[config.mk]
export PLATFORM = asap7
export DESIGN_NAME = serial_add_ctrl
export DESIGN_NICKNAME = d
export VERILOG_FILES = /design/src/rtl/serial_add_ctrl.sv
export SDC_FILE = /design/constraint.sdc
export NUM_CORES = 1
export LEC_CHECK = 0
export BUFFER_PORTS_ARGS = -buffer_cell BUFx3_ASAP7_75t_R
export CAP_MARGIN = 10
export CORE_MARGIN = 1.2
export CORE_UTILIZATION = 45
export CORNER = WC
export DETAILED_ROUTE_END_ITERATION = 8
export HOLD_SLACK_MARGIN = 8.0
export PLACE_DENSITY = 0.68
export SETUP_SLACK_MARGIN = 40.0
export SYNTH_ARGS = -nofsm -noshare
export SYNTH_HDL_FRONTEND = slang
export SYNTH_SLANG_ARGS = --single-unit
export TNS_END_PERCENT = 1
[constraint.sdc]
# times in ps, capacitances in fF
create_clock -name CLK -period 488 [get_ports CLK]
set_input_delay 0 -clock CLK [delete_from_list [all_inputs] [get_ports CLK]]
set_output_delay 0 -clock CLK [all_outputs]
set_load 5 [all_outputs]
[src/rtl/serial_add_ctrl.sv]
// Bit-serial adder controller: feeds operands LSB-first to an external 1-bit full adder and
// collects SUM/CARRY_OUT into a result register. Optional OVF output under SERIAL_ADD_OVF_EN.
module serial_add_ctrl #(
  parameter int unsigned WIDTH = 4
) (
  input  logic             CLK,
  input  logic             RESET_N,
  input  logic             START,
  input  logic [WIDTH-1:0] OP_A,
  input  logic [WIDTH-1:0] OP_B,
  input  logic             CIN,
  output logic             BUSY,
  output logic             DONE,
  output logic [WIDTH-1:0] RESULT,
  output logic             COUT,
`ifdef SERIAL_ADD_OVF_EN
  output logic             OVF,
`endif
  output logic             FA_A,
  output logic             FA_B,
  output logic             FA_CIN,
  input  logic             FA_SUM,
  input  logic             FA_COUT
);

  localparam int unsigned CNT_W = $clog2(WIDTH) + 1;

  typedef enum logic [1:0] {
    S_IDLE,
    S_RUN,
    S_DONE
  } state_t;

  state_t             state_q, state_d;
  logic [WIDTH-1:0]   a_sh_q, a_sh_d;
  logic [WIDTH-1:0]   b_sh_q, b_sh_d;
  logic               carry_q, carry_d;
  logic [WIDTH-1:0]   res_q, res_d;
  logic [CNT_W-1:0]   cnt_q, cnt_d;
  logic [WIDTH-1:0]   result_q, result_d;
  logic               cout_q, cout_d;
  logic               busy_q, busy_d;
  logic               done_q, done_d;
`ifdef SERIAL_ADD_OVF_EN
  logic               ovf_q, ovf_d;
`endif

  // State and datapath registers
  always_ff @(posedge CLK) begin
    if (!RESET_N) begin
      state_q  <= S_IDLE;
      a_sh_q   <= '0;
      b_sh_q   <= '0;
      carry_q  <= 1'b0;
      res_q    <= '0;
      cnt_q    <= '0;
      result_q <= '0;
      cout_q   <= 1'b0;
      busy_q   <= 1'b0;
      done_q   <= 1'b0;
`ifdef SERIAL_ADD_OVF_EN
      ovf_q    <= 1'b0;
`endif
    end else begin
      state_q  <= state_d;
      a_sh_q   <= a_sh_d;
      b_sh_q   <= b_sh_d;
      carry_q  <= carry_d;
      res_q    <= res_d;
      cnt_q    <= cnt_d;
      result_q <= result_d;
      cout_q   <= cout_d;
      busy_q   <= busy_d;
      done_q   <= done_d;
`ifdef SERIAL_ADD_OVF_EN
      ovf_q    <= ovf_d;
`endif
    end
  end

  // Next-state and datapath update
  always_comb begin
    state_d  = state_q;
    a_sh_d   = a_sh_q;
    b_sh_d   = b_sh_q;
    carry_d  = carry_q;
    res_d    = res_q;
    cnt_d    = cnt_q;
    result_d = result_q;
    cout_d   = cout_q;
`ifdef SERIAL_ADD_OVF_EN
    ovf_d    = ovf_q;
`endif
    case (state_q)
      S_IDLE: begin
        if (START) begin
          state_d = S_RUN;
          a_sh_d  = OP_A;
          b_sh_d  = OP_B;
          carry_d = CIN;
          res_d   = '0;
          cnt_d   = '0;
        end
      end
      S_RUN: begin
        res_d   = WIDTH'({FA_SUM, res_q} >> 1);
        carry_d = FA_COUT;
        a_sh_d  = a_sh_q >> 1;
        b_sh_d  = b_sh_q >> 1;
        cnt_d   = cnt_q + CNT_W'(1);
        // Last bit: publish the sum including the bit returning this cycle
        if (cnt_q == CNT_W'(WIDTH - 1)) begin
          state_d  = S_DONE;
          result_d = WIDTH'({FA_SUM, res_q} >> 1);
          cout_d   = FA_COUT;
`ifdef SERIAL_ADD_OVF_EN
          ovf_d    = carry_q ^ FA_COUT;
`endif
        end
      end
      S_DONE:  state_d = S_IDLE;
      default: state_d = S_IDLE;
    endcase
    busy_d = (state_d != S_IDLE);
    done_d = (state_d == S_DONE);
  end

  assign BUSY   = busy_q;
  assign DONE   = done_q;
  assign RESULT = result_q;
  assign COUT   = cout_q;
`ifdef SERIAL_ADD_OVF_EN
  assign OVF    = ovf_q;
`endif

  // Adder drive is gated so the stage sees zeros outside RUN
  assign FA_A   = (state_q == S_RUN) & a_sh_q[0];
  assign FA_B   = (state_q == S_RUN) & b_sh_q[0];
  assign FA_CIN = (state_q == S_RUN) & carry_q;

endmodule

==> results.ini, run 1 <==
[run_status]
outcome=finished, final reports clean

[worst_hold_path]
hold_class=input port to register
min_path_cells=4
worstHoldStart=OP_B[0]

[synthesis]
synth_compound_area_frac=0.222
syn-cell-area_sq_um=16.1
synth-adder-area-share=0
yosysSeqAreaShare=0.416
syn_avg_cell_area_sq_um=0.127
syn_inst=127
synth_nets=141
synth-seq-cells=23
yosysUniqueCellTypes=20
synth_xor_area_frac=0
synth-simple-area-share=0.212
synth_comb_area_leader=compound AO/OA/AOI/OAI gates
yosys_warnings=1

[setup_path]
rr_worst_depth=4
crit_path_start_kind=register
arrival_ps=427
cp_slowest_cell=DFFHQNx1
cp.depth=4
cp.required_ps=539
critPathKind=register to register
crit_fanout=8
cp-startpoint=DONE$_SDFF_PN0_
cp_num_buf_inv=2
cp_top_family=flip-flops
cp-end-kind=register
slowest_delay_ps=127
path_cells=INVx4 -> OR5x1 -> INVx1 -> OA211x2
r2r_start=DONE$_SDFF_PN0_

[placement]
io_buffer_count=23
gp_congestion=0.478
dp_slack_ps=108
post-dp-hpwl_um=183
placed_area_sq_um=17.7

[global_route]
grt_usage=0.0498
first_global_vias=1067
grt_pass1_wl_um=444
gr-total-overflow=0
grt_max_degree=19

[floorplan]
rows=21
die_w_um=8.38
core_sq_um=33.7
ios=24
die_y_um=8.38
die_area_sq_um=70.3
start_util=0.478

[power]
p_total_uw=81.7
power.density_nw_per_um2=4170
peakVddDrop_v=0.00124
p_leak_nw=254

[clock_tree]
cts.sinks=23
cts_setup_buffers=0
clk_pin_slew_ps=59
insertion_delay_ps=69
h-tree-depth=1
cts_tree=done
cts_root_buf=BUFx2
clock_path_buffers=2
cts_buffers=3

[timing]
setup_viol=0
finalHoldViolCount=0
worst_slew_pin_slew_ps=182
maxSlewViolCount=0
fmax_mhz=2660
timing.slew.headroom=0.431
period_share=0.769
fin_hold_ws_ps=21.4
finalClockSkew_ps=5.12
min_period_ps=375
rsz0062_at_grt=no
setup_slack_ps=113
final.setup.tns_ps=0

[drt]
wl_um=262
vias=1109
dr.pass1.iters=2
routedWlPerCell_um=1.32
drc_errors=0
vias_per_cell=5.57
antenna_left=0
drtIter0Drc=9

[layout]
area_delta_synth_final_pct=21.6
postLayoutCellArea_sq_um=19.6
fillers=179
drive_gt1_frac=0.554
finalNetCount=172
antennaDiodeCount=0

[run]
maxCapViolCount=0

[final cells by class]
class / count / area (sq um) / area share
well taps: 42 / 1.22 / 0.0625
inverters: 15 / 0.714 / 0.0365
clock buffers: 4 / 0.292 / 0.0149
flip-flops and latches: 23 / 6.71 / 0.342
repair buffers: 45 / 3.62 / 0.185
multi-input cells: 70 / 7.04 / 0.359
[worst paths after layout]
check                                 to  slack (ps)
hold reg to reg   RESULT[0]$_SDFFE_PN0P_         113
setup reg to reg  RESULT[3]$_SDFFE_PN0P_         113
hold / removal    b_sh_q[0]$_SDFFE_PN0P_          21
setup / recovery  RESULT[3]$_SDFFE_PN0P_         113
[metal layers]
layer / vias to the layer above / track usage / wire length [um]
M1: 471 / - / -
M2: 570 / 0.113 / 108
M3: 54 / 0.0882 / 116
M4: 14 / 0.0209 / 25
M5: 0 / 0.0249 / 12
M6: 0 / 0 / 0
M7: - / 0 / 0
[synth_stat cells]
library cell	instances	area, sq um
AND3x1	3	0.262
OR4x1	1	0.102
OR5x1	1	0.117
INVx1	13	0.569
NAND2x1	10	0.875
AO32x1	3	0.350
AO21x1	2	0.175
OA21x2	7	0.714
OR2x2	3	0.262
BUFx3	2	0.175
BUFx2	13	0.948
OAI21x1	7	0.816
AND2x2	12	1.05
INVx4	1	0.0875
OA211x2	13	1.52
NOR2x1	5	0.437
BUFx6f	4	0.583
AND4x1	3	0.306
INVx2	1	0.0583
DFFHQNx1	23	6.71
[worst register-to-register path: cells and delay by family (launching register included)]
family / cells / stage delay (ps)
buffers and inverters: 2 / 72
AND/OR/NAND/NOR: 1 / 110
AO/OA/AOI/OAI: 1 / 49
flip-flops: 1 / 127
[state kept, by name, indices dropped and copies added, names as in the netlist]
register / flops
carry_q: 1
cnt_q: 3
b_sh_q: 4
BUSY: 1
RESULT: 4
a_sh_q: 4
res_q: 3
DONE: 1
COUT: 1
state_q: 1
[repair_timing]
item                                   4_1_cts  5_1_grt
endpoints found under the hold margin       23        2
hold buffers                                19        2
gates resized for setup                      0        1
setup endpoints to repair                    0        3
[logic make-up (layout without fill, tap and decap cells)]
group                  Yosys count  count (layout)
AND/OR/NAND/NOR                 38              38
buffers and inverters           34              64
AO/OA/AOI/OAI                   32              32
flip-flops                      23              23
[layout by cell type (no fill, tap or decap), drive strengths merged]
cell type,synthesis,final
OA21,7,7
OR4,1,1
OAI21,7,7
NOR2,5,5
AO32,3,3
INV,15,15
OR2,3,3
AND4,3,3
OR5,1,1
AND2,12,12
NAND2,10,10
BUF,19,49
OA211,13,13
DFFHQN,23,23
AND3,3,3
AO21,2,2
[through the flow]
stage          cells  utilization
2_1_floorplan    127            -
3_3_place_gp     174        0.526
3_5_place_dp     174        0.526
4_1_cts          197        0.576
5_1_grt          199        0.582
6_report         199        0.582
[power breakdown]
group	internal, mW	switching (mW)	total (mW)
clock network	0.00652	0.0123	0.0188
registers	0.0459	0.00163	0.0476
logic	0.00838	0.00667	0.0152
total	0.0608	0.0206	0.0817
Power figures use the tool's default switching activity.
==> run 2: changes to the inputs <==
clock period = 390 ps   (was 488 ps; I/O delays follow)
==> run 2 against run 1 <==
Power increased by 36%. Die area unchanged. Worst hold slack worse by 7.8 ps. Largest power group unchanged. Highest routed layer unchanged.
==> results.ini, run 2 (synthesized netlist as in run 1, its figures left out) <==
[run_status]
outcome=finished, final reports clean

[timing]
worst_slew_pin_slew_ps=181  ; -1.32 ps
setup_viol=0  ; unchanged
fmax_mhz=2900  ; +8.7%
finalClockSkew_ps=7.96  ; +2.85 ps
maxSlewViolCount=0  ; unchanged
timing.slew.headroom=0.435  ; +0.00412
setup_slack_ps=44.6  ; -68.0 ps
final.setup.tns_ps=0  ; unchanged
period_share=0.886  ; +0.116
min_period_ps=345  ; -30.0 ps
rsz0062_at_grt=yes
finalHoldViolCount=0  ; unchanged

[layout]
drive_gt1_frac=0.570  ; +0.0156
final_common_cell=BUFx2
finalNetCount=180  ; +4.7%
final_cell_mix=BUFx2, BUFx3, DFFHQNx1
final_util=0.606  ; +0.0242
multi_input_area_sq_um=6.98  ; -0.83%
register_area_sq_um=6.71  ; unchanged
area_delta_synth_final_pct=26.7
stdcell_count=207  ; +4.0%
fillers=197  ; +10%
antennaDiodeCount=0  ; unchanged

[global_route]
grt_pass1_wl_um=458  ; +3.2%
gr-total-overflow=0  ; unchanged
grt_max_degree=17  ; -2
grt_usage=0.0502  ; +0.000429
first_global_vias=1126  ; +5.5%

[floorplan]
die_y_um=8.38  ; unchanged
start_util=0.478  ; unchanged
die_w_um=8.38  ; unchanged
core_sq_um=33.7  ; unchanged
die_area_sq_um=70.3  ; unchanged
ios=24  ; unchanged
rows=21  ; unchanged

[drt]
drtIter0Drc=19  ; +10
routedWlPerCell_um=1.30  ; -1.3%
antenna_left=0  ; unchanged
dr.pass1.iters=2  ; unchanged
drc_errors=0  ; unchanged
vias_per_cell=5.60  ; +0.56%
vias=1160  ; +4.6%
wl_um=269  ; +2.7%

[placement]
dp.cells=176  ; +1.1%
gp_congestion=0.473  ; -0.92%
post-dp-hpwl_um=181  ; -0.82%
dp_slack_ps=27.1  ; -81.1 ps
io_buffer_count=23  ; unchanged

[setup_path]
slowest_delay_ps=97  ; -30 ps
crit_fanout=4  ; -4
timing.rr.end=RESULT[3]$_SDFFE_PN0P_
arrival_ps=420  ; -7 ps
r2r_slack_ps=45  ; -68 ps
cp.required_ps=464  ; -75 ps
cp_num_buf_inv=2  ; unchanged
crit_path_start_kind=register
rr_worst_depth=5  ; +1
cp_top_family=simple AND/OR/NAND/NOR gates
r2r_start=state_q[0]$_SDFF_PN0_
cp-end-kind=register
path_cells=BUFx2 -> OR5x1 -> BUFx3 -> OR2x2 -> OA211x2
critPathKind=register to register
cp_slowest_cell=DFFHQNx1

[power]
power.density_nw_per_um2=5430  ; +30%
peakVddDrop_v=0.00145  ; +17%
p_leak_nw=272  ; +6.9%

[worst_hold_path]
worstHoldStart=RESET_N
worstHoldEndpoint=a_sh_q[1]$_SDFFE_PN0P_
hold_class=input port to register
min_path_cells=3  ; -1

[clock_tree]
insertion_delay_ps=72  ; +4 ps
cts_tree=done
cts_root_buf=BUFx2
clk_pin_slew_ps=62  ; +3 ps
cts_buffers=3  ; unchanged
h-tree-depth=1  ; unchanged
clock_path_buffers=2  ; unchanged
cts.sinks=23  ; unchanged

[run]
maxCapViolCount=0  ; unchanged

==> run 2: layout make-up <==
class | instances | share of cell area
timing repair buffer | 53 | 0.214
tap | 42 | 0.0600
multi-input combinational | 70 | 0.342
clock buffer | 4 | 0.0207
inverter | 15 | 0.0350
sequential | 23 | 0.329
==> run 2: layer usage <==
layer,wire length [um],vias to the layer above,global-route usage
M1,-,487,-
M2,108,615,0.108
M3,126,46,0.0942
M4,23,12,0.0250
M5,12,0,0.0212
M6,0,0,0
M7,0,-,0
==> run 2: worst max path at each step <==
stage                                     start                     end  depth (start not counted)
after global routing      state_q[0]$_SDFF_PN0_   res_q[2]$_SDFFE_PN0P_                          4
final                     state_q[0]$_SDFF_PN0_  RESULT[3]$_SDFFE_PN0P_                          5
after global placement    state_q[0]$_SDFF_PN0_   res_q[1]$_SDFFE_PN0P_                          4
after CTS                       DONE$_SDFF_PN0_                    FA_B                          5
after floorplan                 DONE$_SDFF_PN0_  RESULT[2]$_SDFFE_PN0P_                          6
after detailed placement  state_q[0]$_SDFF_PN0_   res_q[2]$_SDFFE_PN0P_                          4
==> run 2: report_power, final <==
group          internal [mW]  switching (mW)
registers             0.0575         0.00186
logic                 0.0114         0.00872
clock network         0.0146          0.0164
total                 0.0836          0.0270
==> run 2: timing repair <==
item                                    CTS  global route
gates resized for setup                   2             4
hold buffers                             19             1
setup buffers                             3             4
pin swaps                                 1             2
hold endpoints to repair                 23             1
endpoints found under the setup margin   11            12
==> run 2: stage by stage <==
step / hold WS (ps) / instance area [sq um] / power [mW]
2_1_floorplan: 38.1 / 16.1 / 0.0757
3_3_place_gp: 59.8 / 17.9 / 0.0781
3_5_place_dp: 59.7 / 17.9 / 0.0782
4_1_cts: 8.54 / 20.0 / 0.110
5_1_grt: 11.1 / 20.4 / 0.114
6_report: 13.6 / 20.4 / 0.111
==> run 2: worst reg2reg max path, stage by stage (launching register included) <==
cell      delay (ps)
DFFHQNx1          97
BUFx2             45
OR5x1             81
BUFx3             40
OR2x2             34
OA211x2           52
==> run 3: changes to the inputs <==
CELL_PAD_IN_SITES_DETAIL_PLACEMENT = 2   (was not set)
CELL_PAD_IN_SITES_GLOBAL_PLACEMENT = 2   (was not set)
CORE_UTILIZATION = 35   (was 45)
GPL_ROUTABILITY_DRIVEN = 0   (was not set)
PLACE_DENSITY = not set   (was 0.68)
PLACE_DENSITY_LB_ADDON = 0.1   (was not set)
RECOVER_POWER = 100   (was not set)
==> run 3 against run 2 <==
Worst hold slack better by 6.7 ps. Highest routed layer unchanged. Utilization is 10 points lower. Maximum frequency is 3.9% lower. Non-clock buffer count is 18 higher. Count of clock-buffer cells in the layout stayed put. Combinational power is 18% higher. Clock power is 20% lower. First-iteration DRC count is 84% lower. Final cell count is 12% higher.
==> results.ini, run 3 (synthesized netlist as in run 1, its figures left out) <==
[run_status]
outcome=finished, final reports clean

[power]
p_total_uw=108  ; -2.3%
p_seq_frac=0.550  ; +0.014
power.share.clock=0.229  ; -0.051
power.density_nw_per_um2=4980  ; -8.3%
switching_share=0.265  ; +0.0212
pwr-share-comb=0.221  ; +0.037
p_leak_nw=294  ; +8.3%
power.internal_uw=79.4  ; -5.0%
peakVddDrop_v=0.00107  ; -26%
netSwitchingPower_uw=28.7  ; +6.2%

[clock_tree]
cts_tree=done
h-tree-depth=1  ; unchanged
cts.sinks=23  ; unchanged
cts_root_buf=BUFx2
clock_path_buffers=2  ; unchanged
cts_buffers=3  ; unchanged
insertion_delay_ps=73  ; about the same
clk_pin_slew_ps=61  ; about the same

[setup_path]
cp.required_ps=467  ; +3 ps
rr_worst_depth=6  ; +1
cp-end-kind=register
cp_top_family=compound AO/OA/AOI/OAI gates
timing.rr.end=a_sh_q[3]$_SDFFE_PN0P_
path_cells=INVx1 -> OA21x2 -> NOR2x1 -> OA21x2 -> BUFx2 -> BUFx2
r2r_start=state_q[0]$_SDFF_PN0_
cp-startpoint=state_q[0]$_SDFF_PN0_
r2r_slack_ps=31  ; -14 ps
arrival_ps=436  ; +16 ps
critPathKind=register to register
cp_num_buf_inv=3  ; +1
cp_slowest_cell=DFFHQNx1
slowest_delay_ps=95  ; -3 ps
crit_fanout=10  ; +6
crit_path_start_kind=register

[layout]
area_delta_synth_final_pct=35.1
antennaDiodeCount=0  ; unchanged
final_util=0.502  ; -0.104
postLayoutCellArea_sq_um=21.8  ; +6.6%
final_cell_mix=BUFx2, DFFHQNx1, BUFx3
finalNetCount=198  ; +10%
drive_gt1_frac=0.612  ; +0.0423
final_common_cell=BUFx2

[run]
maxCapViolCount=0  ; unchanged

[floorplan]
start_util=0.371  ; -0.107
die_w_um=9.18  ; +9.6%
ios=24  ; unchanged
die_y_um=9.18  ; +9.6%
die_area_sq_um=84.3  ; +20%
core_sq_um=43.4  ; +29%
rows=24  ; +14%

[global_route]
first_global_vias=1258  ; +12%
grt_usage=0.0528  ; +0.00255
gr-total-overflow=0  ; unchanged
grt_pass1_wl_um=575  ; +26%
grt_max_degree=17  ; unchanged

[drt]
antenna_left=0  ; unchanged
vias_per_cell=5.42  ; -3.3%
drc_errors=0  ; unchanged
vias=1252  ; +7.9%
wl_um=376  ; +40%
routedWlPerCell_um=1.63  ; +25%
drtIter0Drc=3  ; -16
dr.pass1.iters=2  ; unchanged

[timing]
rsz0062_at_grt=yes
maxSlewViolCount=0  ; unchanged
worst_slew_pin_slew_ps=109  ; -71.8 ps
period_share=0.921  ; +0.0355
finalClockSkew_ps=6.50  ; -1.47 ps
timing.slew.headroom=0.660  ; +0.224
final.setup.tns_ps=0  ; unchanged
setup_viol=0  ; unchanged
min_period_ps=359  ; +13.8 ps
fmax_mhz=2780  ; -3.9%
finalHoldViolCount=0  ; unchanged

[placement]
post-dp-hpwl_um=229  ; +26%
placed_area_sq_um=18.1  ; +1.1%
io_buffer_count=23  ; unchanged

[worst_hold_path]
worstHoldEndpoint=cnt_q[2]$_SDFFE_PN0P_
worstHoldStart=START
min_path_cells=4  ; +1
hold_class=input port to register

[run 3: metal layers]
metal | wire [um] | track usage | share of wire
M2 | 148 | 0.102 | 0.39
M7 | 0 | 0 | 0
M6 | 0 | 0 | 0
M4 | 26 | 0.0238 | 0.069
M5 | 14 | 0.0218 | 0.037
M3 | 186 | 0.109 | 0.49
[run 3: cell type report]
cell class | count | area, sq um
Fill cell | 319 | 21.6
Multi-Input combinational cell | 70 | 6.98
Sequential cell | 23 | 6.71
Timing Repair Buffer | 71 | 5.66
Tap cell | 48 | 1.40
Inverter | 15 | 0.729
Clock buffer | 4 | 0.292
[run 3: repair_timing]
action / in CTS / in global routing
setup endpoints to repair: 6 / 17
endpoints found under the hold margin: 23 / 0
cloned: 0 / 0
hold buffers: 32 / 0
pin swaps: 0 / 4
gates resized for setup: 4 / 4
setup buffers: 3 / 10
[run 3: how the worst max path moves through the flow]
stage,slack (ps),to,cells past startpoint
floorplan,33,RESULT[2]$_SDFFE_PN0P_,6
global placement,39,COUT$_SDFFE_PN0P_,3
detailed placement,41,RESULT[2]$_SDFFE_PN0P_,3
CTS,38,COUT$_SDFFE_PN0P_,4
global route,18,a_sh_q[3]$_SDFFE_PN0P_,6
finish,31,a_sh_q[3]$_SDFFE_PN0P_,6
[run 3: worst register-to-register path: stages (launching register included)]
cell and delay, ps:
DFFHQNx1 95, INVx1 49, OA21x2 90, NOR2x1 32, OA21x2 40, BUFx2 30, BUFx2 28
[run 3: per-stage QoR]
step | hold WS (ps) | instances | setup slack (ps)
final | 20.3 | 231 | 30.7
after global routing | 17.2 | 231 | 18.3
after CTS | 18.0 | 221 | 37.7
after detailed placement | 60.5 | 182 | 41.1
after global placement | 60.5 | 182 | 39.0
after floorplan | 38.1 | 127 | 33.2
[run 3: power by group through the flow]
stage          logic [mW]  clock network [mW]  registers [mW]
2_1_floorplan      0.0140                   0          0.0617
3_3_place_gp       0.0166                   0          0.0619
3_5_place_dp       0.0169                   0          0.0619
4_1_cts            0.0222              0.0250          0.0596
5_1_grt            0.0252              0.0273          0.0598
6_report           0.0240              0.0248          0.0595
